## config.mk

```make
export PLATFORM = ihp-sg13g2
export DESIGN_NAME = trigger_resp_framer
export DESIGN_NICKNAME = d
export VERILOG_FILES = /design/src/rtl/trigger_resp_framer.sv
export SDC_FILE = /design/constraint.sdc
export NUM_CORES = 1
export LEC_CHECK = 0
export ABC_AREA = 1
export BUFFER_PORTS_ARGS = -buffer_cell sg13g2_buf_2
export CAP_MARGIN = 0
export CORE_ASPECT_RATIO = 0.8
export CORE_MARGIN = 30
export CORE_UTILIZATION = 30
export CTS_CLUSTER_SIZE = 8
export DETAILED_ROUTE_END_ITERATION = 12
export GPL_ROUTABILITY_DRIVEN = 0
export GPL_TIMING_DRIVEN = 0
export HOLD_SLACK_MARGIN = 0.1
export PLACE_DENSITY = 0.44
export SETUP_SLACK_MARGIN = 0.1
export SLEW_MARGIN = 20
export SYNTH_ARGS = -nofsm -noshare
export SYNTH_HDL_FRONTEND = slang
export SYNTH_SLANG_ARGS = --single-unit
```

## constraint.sdc

```tcl
create_clock -name clk -period 3.4 [get_ports clk]
set_clock_uncertainty 0.1 [all_clocks]
set_input_delay 0.34 -clock clk [delete_from_list [all_inputs] [get_ports clk]]
set_output_delay 0.34 -clock clk [all_outputs]
set_load 0.005 [all_outputs]
```

## src/rtl/trigger_resp_framer.sv

```systemverilog
// ============================================================================
// Module   : trigger_resp_framer
// Purpose  : Frames one command-handler response as SYNC,TYPE,LEN,payload[,CHK]
//            onto a valid/ready byte stream; RESP_CHECKSUM_EN appends CHK.
// Revision : 1.0 - initial release
// ============================================================================
`default_nettype none

module trigger_resp_framer #(
    parameter logic [7:0]  SYNC           = 8'h7E,
    parameter int unsigned TIMEOUT_CYCLES = 1000000
) (
    input  logic        clk,
    input  logic        rst,
    input  logic        resp_valid,
    output logic        resp_ready,
    input  logic [1:0]  resp_type,
    input  logic [2:0]  resp_len,
    input  logic [31:0] resp_data,
    output logic [7:0]  tx_data,
    output logic        tx_valid,
    input  logic        tx_ready,
    output logic        tx_busy,
    output logic        tx_abort
);

    localparam int                   C_STALL_W    = $clog2(TIMEOUT_CYCLES + 1);
    localparam logic [C_STALL_W-1:0] C_STALL_LAST = C_STALL_W'(TIMEOUT_CYCLES - 1);
    localparam logic [C_STALL_W-1:0] C_STALL_ONE  = C_STALL_W'(1);

    typedef enum logic [2:0] {
        S_IDLE    = 3'd0,
        S_SYNC    = 3'd1,
        S_TYPE    = 3'd2,
        S_LEN     = 3'd3,
        S_PAYLOAD = 3'd4
`ifdef RESP_CHECKSUM_EN
        ,
        S_CHK     = 3'd5
`endif
    } state_t;

    state_t               r_state;
    state_t               w_state_nxt;
    logic [1:0]           r_type;
    logic [2:0]           r_len;
    logic [31:0]          r_data;
    logic [1:0]           r_idx;
    logic [1:0]           w_idx_nxt;
    logic [7:0]           r_tx_data;
    logic [7:0]           w_tx_data_nxt;
    logic                 r_tx_valid;
    logic                 w_tx_valid_nxt;
    logic                 r_tx_abort;
    logic                 w_tx_abort_nxt;
    logic                 r_resp_ready;
    logic [C_STALL_W-1:0] r_stall;
    logic [C_STALL_W-1:0] w_stall_nxt;
    logic                 w_frame_end;

    logic       w_accept;
    logic       w_hs;
    logic       w_stall;
    logic [2:0] w_len_clamp;
    logic [1:0] w_len_idx;
    logic [1:0] w_idx_dn;

    assign w_accept    = resp_valid && r_resp_ready && (r_state == S_IDLE);
    assign w_hs        = r_tx_valid && tx_ready;
    assign w_stall     = r_tx_valid && !tx_ready;
    assign w_len_clamp = (resp_len > 3'd4) ? 3'd4 : resp_len;
    // First payload index is len-1; the 2-bit wrap maps len=4 onto index 3.
    assign w_len_idx   = r_len[1:0] - 2'd1;
    assign w_idx_dn    = r_idx - 2'd1;

`ifdef RESP_CHECKSUM_EN
    logic [7:0] r_chk;
    logic [7:0] w_chk_acc;

    always_comb begin
        w_chk_acc = {6'b0, resp_type} ^ {5'b0, w_len_clamp};
        for (int k = 0; k < 4; k++) begin
            if (3'(k) < w_len_clamp) begin
                w_chk_acc = w_chk_acc ^ resp_data[8*k +: 8];
            end
        end
    end

    always_ff @(posedge clk or posedge rst) begin
        if (rst) begin
            r_chk <= 8'h00;
        end else if (w_accept) begin
            r_chk <= w_chk_acc;
        end
    end
`endif

    always_ff @(posedge clk or posedge rst) begin
        if (rst) begin
            r_type <= 2'd0;
            r_len  <= 3'd0;
            r_data <= 32'd0;
        end else if (w_accept) begin
            r_type <= resp_type;
            r_len  <= w_len_clamp;
            r_data <= resp_data;
        end
    end

    always_ff @(posedge clk or posedge rst) begin
        if (rst) begin
            r_state      <= S_IDLE;
            r_idx        <= 2'd0;
            r_tx_data    <= 8'h00;
            r_tx_valid   <= 1'b0;
            r_tx_abort   <= 1'b0;
            r_stall      <= '0;
            r_resp_ready <= 1'b0;
        end else begin
            r_state      <= w_state_nxt;
            r_idx        <= w_idx_nxt;
            r_tx_data    <= w_tx_data_nxt;
            r_tx_valid   <= w_tx_valid_nxt;
            r_tx_abort   <= w_tx_abort_nxt;
            r_stall      <= w_stall_nxt;
            r_resp_ready <= (w_state_nxt == S_IDLE);
        end
    end

    always_comb begin
        w_state_nxt    = r_state;
        w_idx_nxt      = r_idx;
        w_tx_data_nxt  = r_tx_data;
        w_tx_valid_nxt = r_tx_valid;
        w_tx_abort_nxt = 1'b0;
        w_stall_nxt    = r_stall;
        w_frame_end    = 1'b0;

        // Each state loads the byte of the state it moves into, keeping tx_data registered.
        case (r_state)
            S_IDLE: begin
                w_tx_valid_nxt = 1'b0;
                w_stall_nxt    = '0;
                if (w_accept) begin
                    w_state_nxt    = S_SYNC;
                    w_tx_valid_nxt = 1'b1;
                    w_tx_data_nxt  = SYNC;
                end
            end
            S_SYNC: begin
                if (w_hs) begin
                    w_state_nxt   = S_TYPE;
                    w_tx_data_nxt = {6'b0, r_type};
                end
            end
            S_TYPE: begin
                if (w_hs) begin
                    w_state_nxt   = S_LEN;
                    w_tx_data_nxt = {5'b0, r_len};
                end
            end
            S_LEN: begin
                if (w_hs) begin
                    if (r_len != 3'd0) begin
                        w_state_nxt   = S_PAYLOAD;
                        w_idx_nxt     = w_len_idx;
                        w_tx_data_nxt = r_data[{w_len_idx, 3'b000} +: 8];
                    end else begin
                        w_frame_end = 1'b1;
                    end
                end
            end
            S_PAYLOAD: begin
                if (w_hs) begin
                    if (r_idx != 2'd0) begin
                        w_idx_nxt     = w_idx_dn;
                        w_tx_data_nxt = r_data[{w_idx_dn, 3'b000} +: 8];
                    end else begin
                        w_frame_end = 1'b1;
                    end
                end
            end
`ifdef RESP_CHECKSUM_EN
            S_CHK: begin
                if (w_hs) begin
                    w_state_nxt    = S_IDLE;
                    w_tx_valid_nxt = 1'b0;
                end
            end
`endif
            default: begin
                w_state_nxt    = S_IDLE;
                w_tx_valid_nxt = 1'b0;
            end
        endcase

        if (w_frame_end) begin
`ifdef RESP_CHECKSUM_EN
            w_state_nxt   = S_CHK;
            w_tx_data_nxt = r_chk;
`else
            w_state_nxt    = S_IDLE;
            w_tx_valid_nxt = 1'b0;
`endif
        end

        // A handshake always clears the stall count, even on the would-be limit cycle.
        if (r_state != S_IDLE) begin
            if (w_hs) begin
                w_stall_nxt = '0;
            end else if (w_stall) begin
                if (r_stall == C_STALL_LAST) begin
                    w_state_nxt    = S_IDLE;
                    w_tx_valid_nxt = 1'b0;
                    w_tx_abort_nxt = 1'b1;
                    w_stall_nxt    = '0;
                end else begin
                    w_stall_nxt = r_stall + C_STALL_ONE;
                end
            end
        end
    end

    assign resp_ready = r_resp_ready;
    assign tx_data    = r_tx_data;
    assign tx_valid   = r_tx_valid;
    assign tx_abort   = r_tx_abort;
    assign tx_busy    = (r_state != S_IDLE);

endmodule

`default_nettype wire

```

==> results of run 1 <==
==> flip-flops by register name (all words and copies together) (netlist names) <==
signal / count
r_state: 3
tx_abort: 1
r_len: 3
resp_ready: 1
tx_data: 8
r_data: 32
r_type: 2
r_idx: 2
tx_valid: 1
r_stall: 20
==> report_power, final <==
group	switching [mW]	internal (mW)
registers	0.000789	1.13
clock network	0.296	0.709
logic	0.0182	0.0226
==> per-layer routing <==
| metal | part of all wire (%) | wire length, um |
|---|---|---|
| Metal2 | 44 | 7140 |
| Metal3 | 55 | 8830 |
| Metal4 | 0.74 | 119 |
| Metal5 | 0 | 0 |
==> layout make-up <==
cell class	instances	area, um2	area share [%]
repair buffers	90	865	9.94
inverters	57	334	3.83
clock inverters	7	38.1	0.438
plain buffers	15	151	1.73
flip-flops and latches	73	3580	41.1
multi-input cells	325	2990	34.4
clock buffers	17	749	8.61
==> stage by stage <==
step | utilization, % | hold WS [ns] | worst slack (ns) | power [mW]
after floorplan | - | 0.174 | 1.48 | 1.15
after global placement | 32.4 | 0.183 | 0.822 | 1.17
after detailed placement | 33.1 | 0.181 | 1.70 | 1.17
after CTS | 37.2 | 0.104 | 1.80 | 2.19
after global routing | 37.4 | 0.102 | 1.68 | 2.23
final | 37.4 | 0.133 | 1.79 | 2.18
==> synth_stat cells, types with 3 or more instances <==
cell type	instances	share of area [%]
nand2_1	101	10
dfrbpq_1	73	51
inv_1	50	3.9
nor2_1	50	5.1
o21ai_1	38	4.9
a21oi_1	24	3.1
mux2_1	23	5.9
a22oi_1	22	3.4
nand3_1	17	2.2
nor3_1	14	1.8
nor2_2	8	1.2
buf_2	7	0.90
nand2_2	6	0.93
nor2b_1	6	0.77
buf_1	4	0.41
buf_4	4	0.82
inv_2	4	0.41
nand2b_1	4	0.51
inv_4	3	0.46
nand3b_1	3	0.54
nor2b_2	3	0.54
==> repair_timing <==
| action | in CTS | in global routing |
|---|---|---|
| hold endpoints to repair | 10 | 3 |
| setup buffers | 0 | 0 |
| hold buffers | 10 | 3 |
==> critical path: cells and delay by family (launching register included) <==
| kind | cells | cell delay (ns) |
|---|---|---|
| flops | 1 | 0.18 |
| compound gates | 2 | 0.27 |
| buf+inv | 4 | 0.55 |
| simple gates | 5 | 0.41 |
==> worst paths after layout <==
check / startpoint / to / slack (ns)
max: r_len[0] / tx_data[0] / 1.79
min: resp_len[0] / r_len[0] / 0.13
max reg2reg: r_len[0] / tx_data[0] / 1.79
min reg2reg: tx_data[6] / tx_data[6] / 0.20
max in group asynchronous: rst / r_data[21] / 2.06
min in group asynchronous: rst / tx_data[6] / 0.56
==> kinds of logic (layout without fill, tap and decap cells) <==
group,after synthesis,in the layout,share of synthesized area (%)
compound gates,84,84,11.4
simple gates,217,217,25.0
mux,23,23,5.92
xor+xnor,1,1,0.206
flops,73,73,50.7
buf+inv,72,186,6.87
==> results.py, run 1 <==
metrics = {
    "outcome": {
        "status": "finished with violations",
        "violations": "fanout limit",
    },
    "run": {
        "drv_cap": 0,
    },
    "cells_and_area": {
        "diodes": 0,
        "drive_gt1_share_pct": 18.2,
        "areaGrowthSynthToFinish_pct": 23.4,
        "fillCellCount": 1510,
        "instances_no_fill": 584,
        "fin_area_um2": 8710,
        "fin_nets": 620,
        "final_cell_mix": "nand2_1, dfrbpq_1, buf_2, inv_1, nor2_1",
        "final_common_cell": "nand2_1",
    },
    "global_route": {
        "metal4_usage_pct": 0,
        "grt_pass1_vias": 3680,
        "antenna_found_initial": 0,
        "grtUsageTotal_pct": 4.76,
        "grt_max_degree": 17,
        "grtUsagemetal2_pct": 9.66,
        "metal3_usage_pct": 9.36,
        "grt_pass1_wl_um": 24300,
        "top_usage_layer": "Metal2",
        "overflow": 0,
    },
    "timing": {
        "final.period_utilization_pct": 47.4,
        "setup_tns_ns": 0,
        "worst_pin_slew_ns": 0.263,
        "fin_crit_ns": 1.61,
        "rsz0062_at_grt": "false",
        "setup_viol": 0,
        "drv_fanout": 1,
        "slew_headroom_pct": 89.5,
        "clock.fmax_mhz": 621,
        "finalHoldViolCount": 0,
        "drv_slew": 0,
    },
    "setup_path": {
        "r2r_cells": 11,
        "start_kind": "register",
        "end_kind": "register",
        "worstSetupPathType": "register to register",
        "arrival_ns": 1.68,
        "crit_fanout": 8,
        "slowest_stage": "dfrbpq_1",
        "crit_chain": "buf_4 > buf_1 > nor2_1 > buf_1 > buf_1 > a22oi_1 > o21ai_1 > nand2_1 > nand3_1 > nand2_1 > nand2_1",
        "slowest_delay_ns": 0.18,
        "worstPathRequired_ns": 3.47,
    },
    "cts": {
        "clock_latency_ns": 0.29,
        "cts.sinks": 73,
        "clock_path_buffers": 2,
        "clk_pin_slew_worst_paths_ns": 0.03,
        "htree_levels": 4,
        "cts_buffers": 17,
        "ctsResizeCount": 0,
        "tritoncts": "done",
        "cts_root_buf": "buf_8",
    },
    "worst_hold_path": {
        "worstHoldPathCells": 3,
        "hold_path.class": "input port to register",
    },
    "detailed_routing": {
        "post_drt_wl_per_cell_um": 27.6,
        "viasPerCell": 5.83,
        "num_vias": 3403,
        "final_antenna_net_count": 0,
        "drtIter0Drc": 139,
        "drc": 0,
        "dr.pass1.iters": 4,
        "drt-total-wl_um": 16100,
    },
    "yosys": {
        "syn-cell-area_um2": 7050,
        "ys_seq_elements": 73,
        "syn_nets": 511,
        "ys.flop_type": "dfrbpq_1",
        "synth_area_per_cell_um2": 15.0,
        "synth_cell_types": 25,
        "synth_warnings": 1,
        "synth_cells": 470,
        "synth_seq_area_share_pct": 50.7,
    },
    "die": {
        "io_pins": 53,
        "dieArea_um2": 45600,
        "tap_cells": 0,
        "core_area_um2": 23300,
        "start_util_pct": 30.3,
        "die_h_um": 197,
        "rows": 36,
        "die_w_um": 231,
    },
    "placed_design": {
        "hpwlAfterDp_um": 13000,
        "dp.cells": 547,
        "port_buffers": 52,
        "postPlaceCellArea_um2": 7710,
    },
    "power_and_ir_drop": {
        "p_leak_nw": 953,
        "powerDensity_nw_per_um2": 250,
        "vdd_drop_max_mv": 5.24,
    },
}
Note: power is estimated with default switching activity, not from simulation.
==> inputs of run 2 (changes only) <==
==> constraint.sdc (replaced) <==
create_clock -name clk -period 1.5 [get_ports clk]
set_clock_uncertainty 0.1 [all_clocks]
set_input_delay 0.15 -clock clk [delete_from_list [all_inputs] [get_ports clk]]
set_output_delay 0.15 -clock clk [all_outputs]
set_load 0.005 [all_outputs]
==> run 2 against run 1 <==
Net effect:
- the run still ends with fanout limit unresolved
- clock power increased by 130%
- sequential power increased by 130%
- worst setup slack got worse by 1.6 ns
- hold slack got worse by 0.0023 ns
- highest routed layer is now Metal5
- final cell count increased by 6.8%
==> results.py, run 2 (synthesis gave the netlist of run 1 again) <==
metrics = {
    "timing": {
        "final.period_utilization_pct": 88.4,
        "fin_crit_ns": 1.33,
        "rsz0062_at_grt": "true",
        "drv_fanout": 1,
        "worst_pin_slew_ns": 0.238,
        "finalHoldViolCount": 0,
        "setup_tns_ns": 0,
        "clock.fmax_mhz": 755,
        "setup_viol": 0,
        "slew_headroom_pct": 90.5,
        "drv_slew": 0,
    },
    "power_and_ir_drop": {
        "powerDensity_nw_per_um2": 532,
        "p_leak_nw": 929,
        "p_switching_uw": 738,
        "pwr-share-comb_pct": 2.7,
        "vdd_drop_max_mv": 6.01,
        "pwr-share-seq_pct": 51.3,
        "internal-power_mw": 4.25,
        "power_frac_clock_pct": 46.1,
        "p_sw_share_pct": 14.8,
    },
    "outcome": {
        "status": "finished with violations",
        "violations": "fanout limit",
    },
    "die": {
        "dieArea_um2": 45600,
        "core_area_um2": 23300,
        "start_util_pct": 30.3,
        "rows": 36,
        "io_pins": 53,
        "tap_cells": 0,
        "die_w_um": 231,
        "die_h_um": 197,
    },
    "cells_and_area": {
        "multi_input_area_um2": 3040,
        "instances_no_fill": 624,
        "largest_register_ffs": 32,
        "largest_register": "r_data",
        "regArea_um2": 3580,
        "diodes": 0,
        "fillCellCount": 1454,
        "final_cell_mix": "nand2_1, dfrbpq_1, buf_2, inv_1, nor2_1",
        "final_common_cell": "nand2_1",
        "areaGrowthSynthToFinish_pct": 33.1,
        "utilization_pct": 40.4,
        "fin_nets": 660,
        "drive_gt1_share_pct": 21.6,
    },
    "cts": {
        "htree_levels": 4,
        "cts_buffers": 17,
        "cts.sinks": 73,
        "clock_path_buffers": 2,
        "clk_pin_slew_worst_paths_ns": 0.03,
        "tritoncts": "done",
        "cts_root_buf": "buf_8",
        "clock_latency_ns": 0.30,
    },
    "detailed_routing": {
        "final_antenna_net_count": 0,
        "drt-total-wl_um": 16400,
        "num_vias": 3530,
        "dr.pass1.iters": 4,
        "drc": 0,
        "post_drt_wl_per_cell_um": 26.3,
        "viasPerCell": 5.66,
        "drtIter0Drc": 159,
    },
    "placed_design": {
        "dp.cells": 547,
        "port_buffers": 52,
        "hpwlAfterDp_um": 12900,
    },
    "global_route": {
        "antenna_found_initial": 0,
        "grt_pass1_wl_um": 25300,
        "grtUsageTotal_pct": 4.92,
        "grt_max_degree": 17,
        "overflow": 0,
        "grt_pass1_vias": 3892,
    },
    "setup_path": {
        "worstSetupPathType": "register to register",
        "crit_fanout": 8,
        "worstPathRequired_ns": 1.57,
        "end_kind": "register",
        "start_kind": "register",
        "arrival_ns": 1.39,
    },
    "worst_hold_path": {
        "hold_path.class": "input port to register",
    },
    "run": {
        "drv_cap": 0,
    },
}
-- run 2: metal layers --
metal   vias to the layer above  global-route usage [%]  wire (um)
Metal1                     1901                       -          -
Metal2                     1578                    9.99       7130
Metal3                       49                    9.65       8990
Metal4                        2                       0        253
Metal5                        -                       0          6
-- run 2: path summary, 6_finish.rpt --
path	start	endpoint	slack (ns)	cells after the start
max	r_idx[0]	tx_data[1]	0.17	13
min	resp_valid	tx_valid	0.13	6
max reg2reg	r_idx[0]	tx_data[1]	0.17	13
min reg2reg	tx_data[6]	tx_data[6]	0.19	2
max in group asynchronous	rst	r_data[18]	0.35	6
min in group asynchronous	rst	r_data[1]	0.39	4
-- run 2: stage by stage --
step | hold WS [ns] | instance area (um2) | worst slack (ns) | total power, mW
after floorplan | 0.149 | 7060 | 0.303 | 2.60
after global placement | 0.183 | 7530 | -0.00870 | 2.65
after detailed placement | 0.181 | 7710 | -0.108 | 2.65
after CTS | 0.182 | 9200 | 0.101 | 5.03
after global routing | 0.145 | 9390 | 0.0810 | 5.12
final | 0.131 | 9390 | 0.175 | 4.99
-- run 2: layout make-up --
type / instances / area share [%]
Buffer: 15 / 1.95
Clock inverter: 7 / 0.406
Inverter: 57 / 3.65
Clock buffer: 17 / 7.98
Sequential cell: 73 / 38.1
Multi-Input combinational cell: 325 / 32.3
Timing Repair Buffer: 130 / 15.5
-- run 2: what timing repair did --
| action | in CTS | in global routing |
|---|---|---|
| pin swaps | 2 | 5 |
| setup buffers | 3 | 12 |
| gates resized for setup | 17 | 23 |
| endpoints found under the hold margin | 40 | 0 |
| hold buffers | 38 | 0 |
| endpoints found under the setup margin | 52 | 46 |
-- run 2: worst max-delay path, stage by stage (launching register included) --
cell	delay [ns]
dfrbpq_1	0.18
buf_8	0.09
nor2_1	0.07
buf_4	0.11
buf_4	0.11
inv_1	0.04
nand2_1	0.05
nand2b_1	0.07
nand3_1	0.06
buf_2	0.11
inv_4	0.03
buf_4	0.08
nor2_1	0.05
a21oi_1	0.03
-- run 2: power groups by stage --
stage	Clock (mW)	Combinational, mW	Sequential (mW)
after CTS	2.33	0.136	2.56
after floorplan	0	0.0220	2.58
after detailed placement	0	0.0744	2.58
after global routing	2.42	0.144	2.56
final	2.30	0.133	2.56
after global placement	0	0.0661	2.58
==> inputs of run 3 (changes only) <==
--- a/config.mk
+++ b/config.mk
@@ -8,7 +8,6 @@
 export ABC_AREA = 1
 export BUFFER_PORTS_ARGS = -buffer_cell sg13g2_buf_2
 export CAP_MARGIN = 0
-export CORE_ASPECT_RATIO = 0.8
 export CORE_MARGIN = 30
 export CORE_UTILIZATION = 30
 export CTS_CLUSTER_SIZE = 8
==> run 3 against run 2 <==
Net effect:
- the run still ends with fanout limit unresolved
- fmax is essentially flat
- combinational power barely moved
- clock power hardly changed
- non-clock buffer count is 1 lower
- power down 0.41%
- core utilization grew 0.34 points
==> results.py, run 3 (synthesis gave the netlist of run 1 again) <==
metrics = {
    "outcome": {
        "status": "finished with violations",
        "violations": "fanout limit",
    },
    "detailed_routing": {
        "drc": 0,
        "drt-total-wl_um": 16100,
        "post_drt_wl_per_cell_um": 25.9,
        "dr.pass1.iters": 4,
        "num_vias": 3507,
        "drtIter0Drc": 118,
        "final_antenna_net_count": 0,
        "viasPerCell": 5.63,
    },
    "setup_path": {
        "slowest_stage": "dlygate4sd3_1",
        "path_buf_inv": 4,
        "worstPathRequired_ns": 1.57,
        "critPathTopFamily": "buffers and inverters",
        "slowest_delay_ns": 0.39,
        "crit_fanout": 7,
        "end_kind": "register",
        "arrival_ns": 1.39,
        "cp_common_cell": "nor2_2",
        "critPathLaunch": "tx_ready",
        "r2r-start": "r_idx[0]",
        "worstSetupPathType": "input port to register",
        "crit_chain": "buf_2 > dlygate4sd3_1 > nor2_2 > nand3_1 > buf_4 > inv_4 > nand2_2 > nor2_2 > nand3b_1 > a21oi_1",
        "start_kind": "input port",
    },
    "cts": {
        "clock_latency_ns": 0.30,
        "htree_levels": 4,
        "tritoncts": "done",
        "clk_pin_slew_worst_paths_ns": 0.03,
        "cts_root_buf": "buf_8",
        "cts_buffers": 17,
        "clock_path_buffers": 2,
        "cts.sinks": 73,
    },
    "timing": {
        "slew_headroom_pct": 89.9,
        "rsz0062_at_grt": "false",
        "drv_slew": 0,
        "fin_crit_ns": 1.33,
        "worst_pin_slew_ns": 0.254,
        "clock.fmax_mhz": 755,
        "setup_viol": 0,
        "drv_fanout": 1,
        "final.period_utilization_pct": 88.4,
        "setup_tns_ns": 0,
        "hold_slack_ns": 0.0760,
        "finalHoldViolCount": 0,
    },
    "die": {
        "start_util_pct": 30.6,
        "io_pins": 53,
        "die_h_um": 213,
        "dieArea_um2": 45500,
        "die_w_um": 213,
        "rows": 40,
        "core_area_um2": 23100,
        "tap_cells": 0,
    },
    "cells_and_area": {
        "utilization_pct": 40.7,
        "diodes": 0,
        "areaGrowthSynthToFinish_pct": 33.2,
        "final_cell_mix": "nand2_1, dfrbpq_1, buf_2, inv_1, nor2_1",
        "fin_nets": 659,
        "final_common_cell": "nand2_1",
        "largest_register": "r_data",
        "drive_gt1_share_pct": 22.3,
        "largest_register_ffs": 32,
    },
    "global_route": {
        "grt_pass1_vias": 3722,
        "antenna_found_initial": 0,
        "grt_pass1_wl_um": 24700,
        "grt_max_degree": 17,
        "grtUsageTotal_pct": 4.88,
        "overflow": 0,
    },
    "placed_design": {
        "hpwlAfterDp_um": 12700,
        "port_buffers": 52,
    },
    "worst_hold_path": {
        "worstHoldStart": "tx_ready",
        "hold_path.class": "input port to register",
    },
    "power_and_ir_drop": {
        "p_leak_nw": 911,
        "power_mw": 4.97,
        "vdd_drop_max_mv": 10.1,
        "powerDensity_nw_per_um2": 529,
    },
    "run": {
        "drv_cap": 0,
    },
}
run 3: cell types whose count changed in the layout (fill, tap and decap cells not counted), moves of 2 or more:
cell / before / now
buf_8: 5 / 3
buf_2: 63 / 61
buf_1: 31 / 28
nand2_2: 7 / 9
nand2_1: 100 / 98
buf_4: 9 / 15
run 3: what timing repair did:
item | in CTS | in global routing
pin swaps | 4 | 4
setup endpoints to repair | 51 | 48
hold buffers | 38 | 0
gates resized for setup | 16 | 28
gates cloned | 0 | 0
endpoints found under the hold margin | 41 | 0
setup buffers | 5 | 8
run 3: metrics by stage:
step                cells  worst slack [ns]  area (um2)
global route          623             0.102        9400
detailed placement    548            -0.122        7720
finish                623             0.175        9400
global placement      522            0.0156        7530
CTS                   615            0.0758        9230
floorplan             470             0.303        7060
run 3: worst min-delay path, cell delays in order:
cell and delay (ns):
buf_2 0.07, nand2_2 0.07, nor2_2 0.07, nand2_1 0.04, o21ai_1 0.04
run 3: layout make-up:
cell class / count / area [um2]
plain buffers: 15 / 172
clock buffers: 17 / 749
inverters: 57 / 343
clock inverters: 7 / 38.1
repair buffers: 129 / 1470
fillers: 1469 / 13700
flip-flops and latches: 73 / 3580
multi-input cells: 325 / 3040
run 3: path summary, 6_finish.rpt:
check                               to  slack, ns  depth (start not counted)
setup / recovery           r_stall[19]       0.17                         10
hold / removal                r_idx[0]       0.08                          5
setup reg to reg            tx_data[0]       0.19                         11
hold reg to reg             tx_data[6]       0.19                          2
max in group asynchronous    r_data[1]       0.62                          5
min in group asynchronous   tx_data[7]       0.11                          3
run 3: layer usage:
metal / track usage, % / vias up / part of all wire [%] / wire (um)
Metal1: - / 1901 / - / -
Metal2: 12.3 / 1564 / 55 / 8940
Metal3: 7.60 / 42 / 43 / 6890
Metal4: 0.135 / 0 / 1.8 / 287
Metal5: 0 / - / 0 / 0
run 3: report_power, final:
part | internal, mW | total [mW] | switching (mW)
sequential | 2.56 | 2.56 | 0.00167
clock | 1.61 | 2.28 | 0.672
combinational | 0.0865 | 0.133 | 0.0461
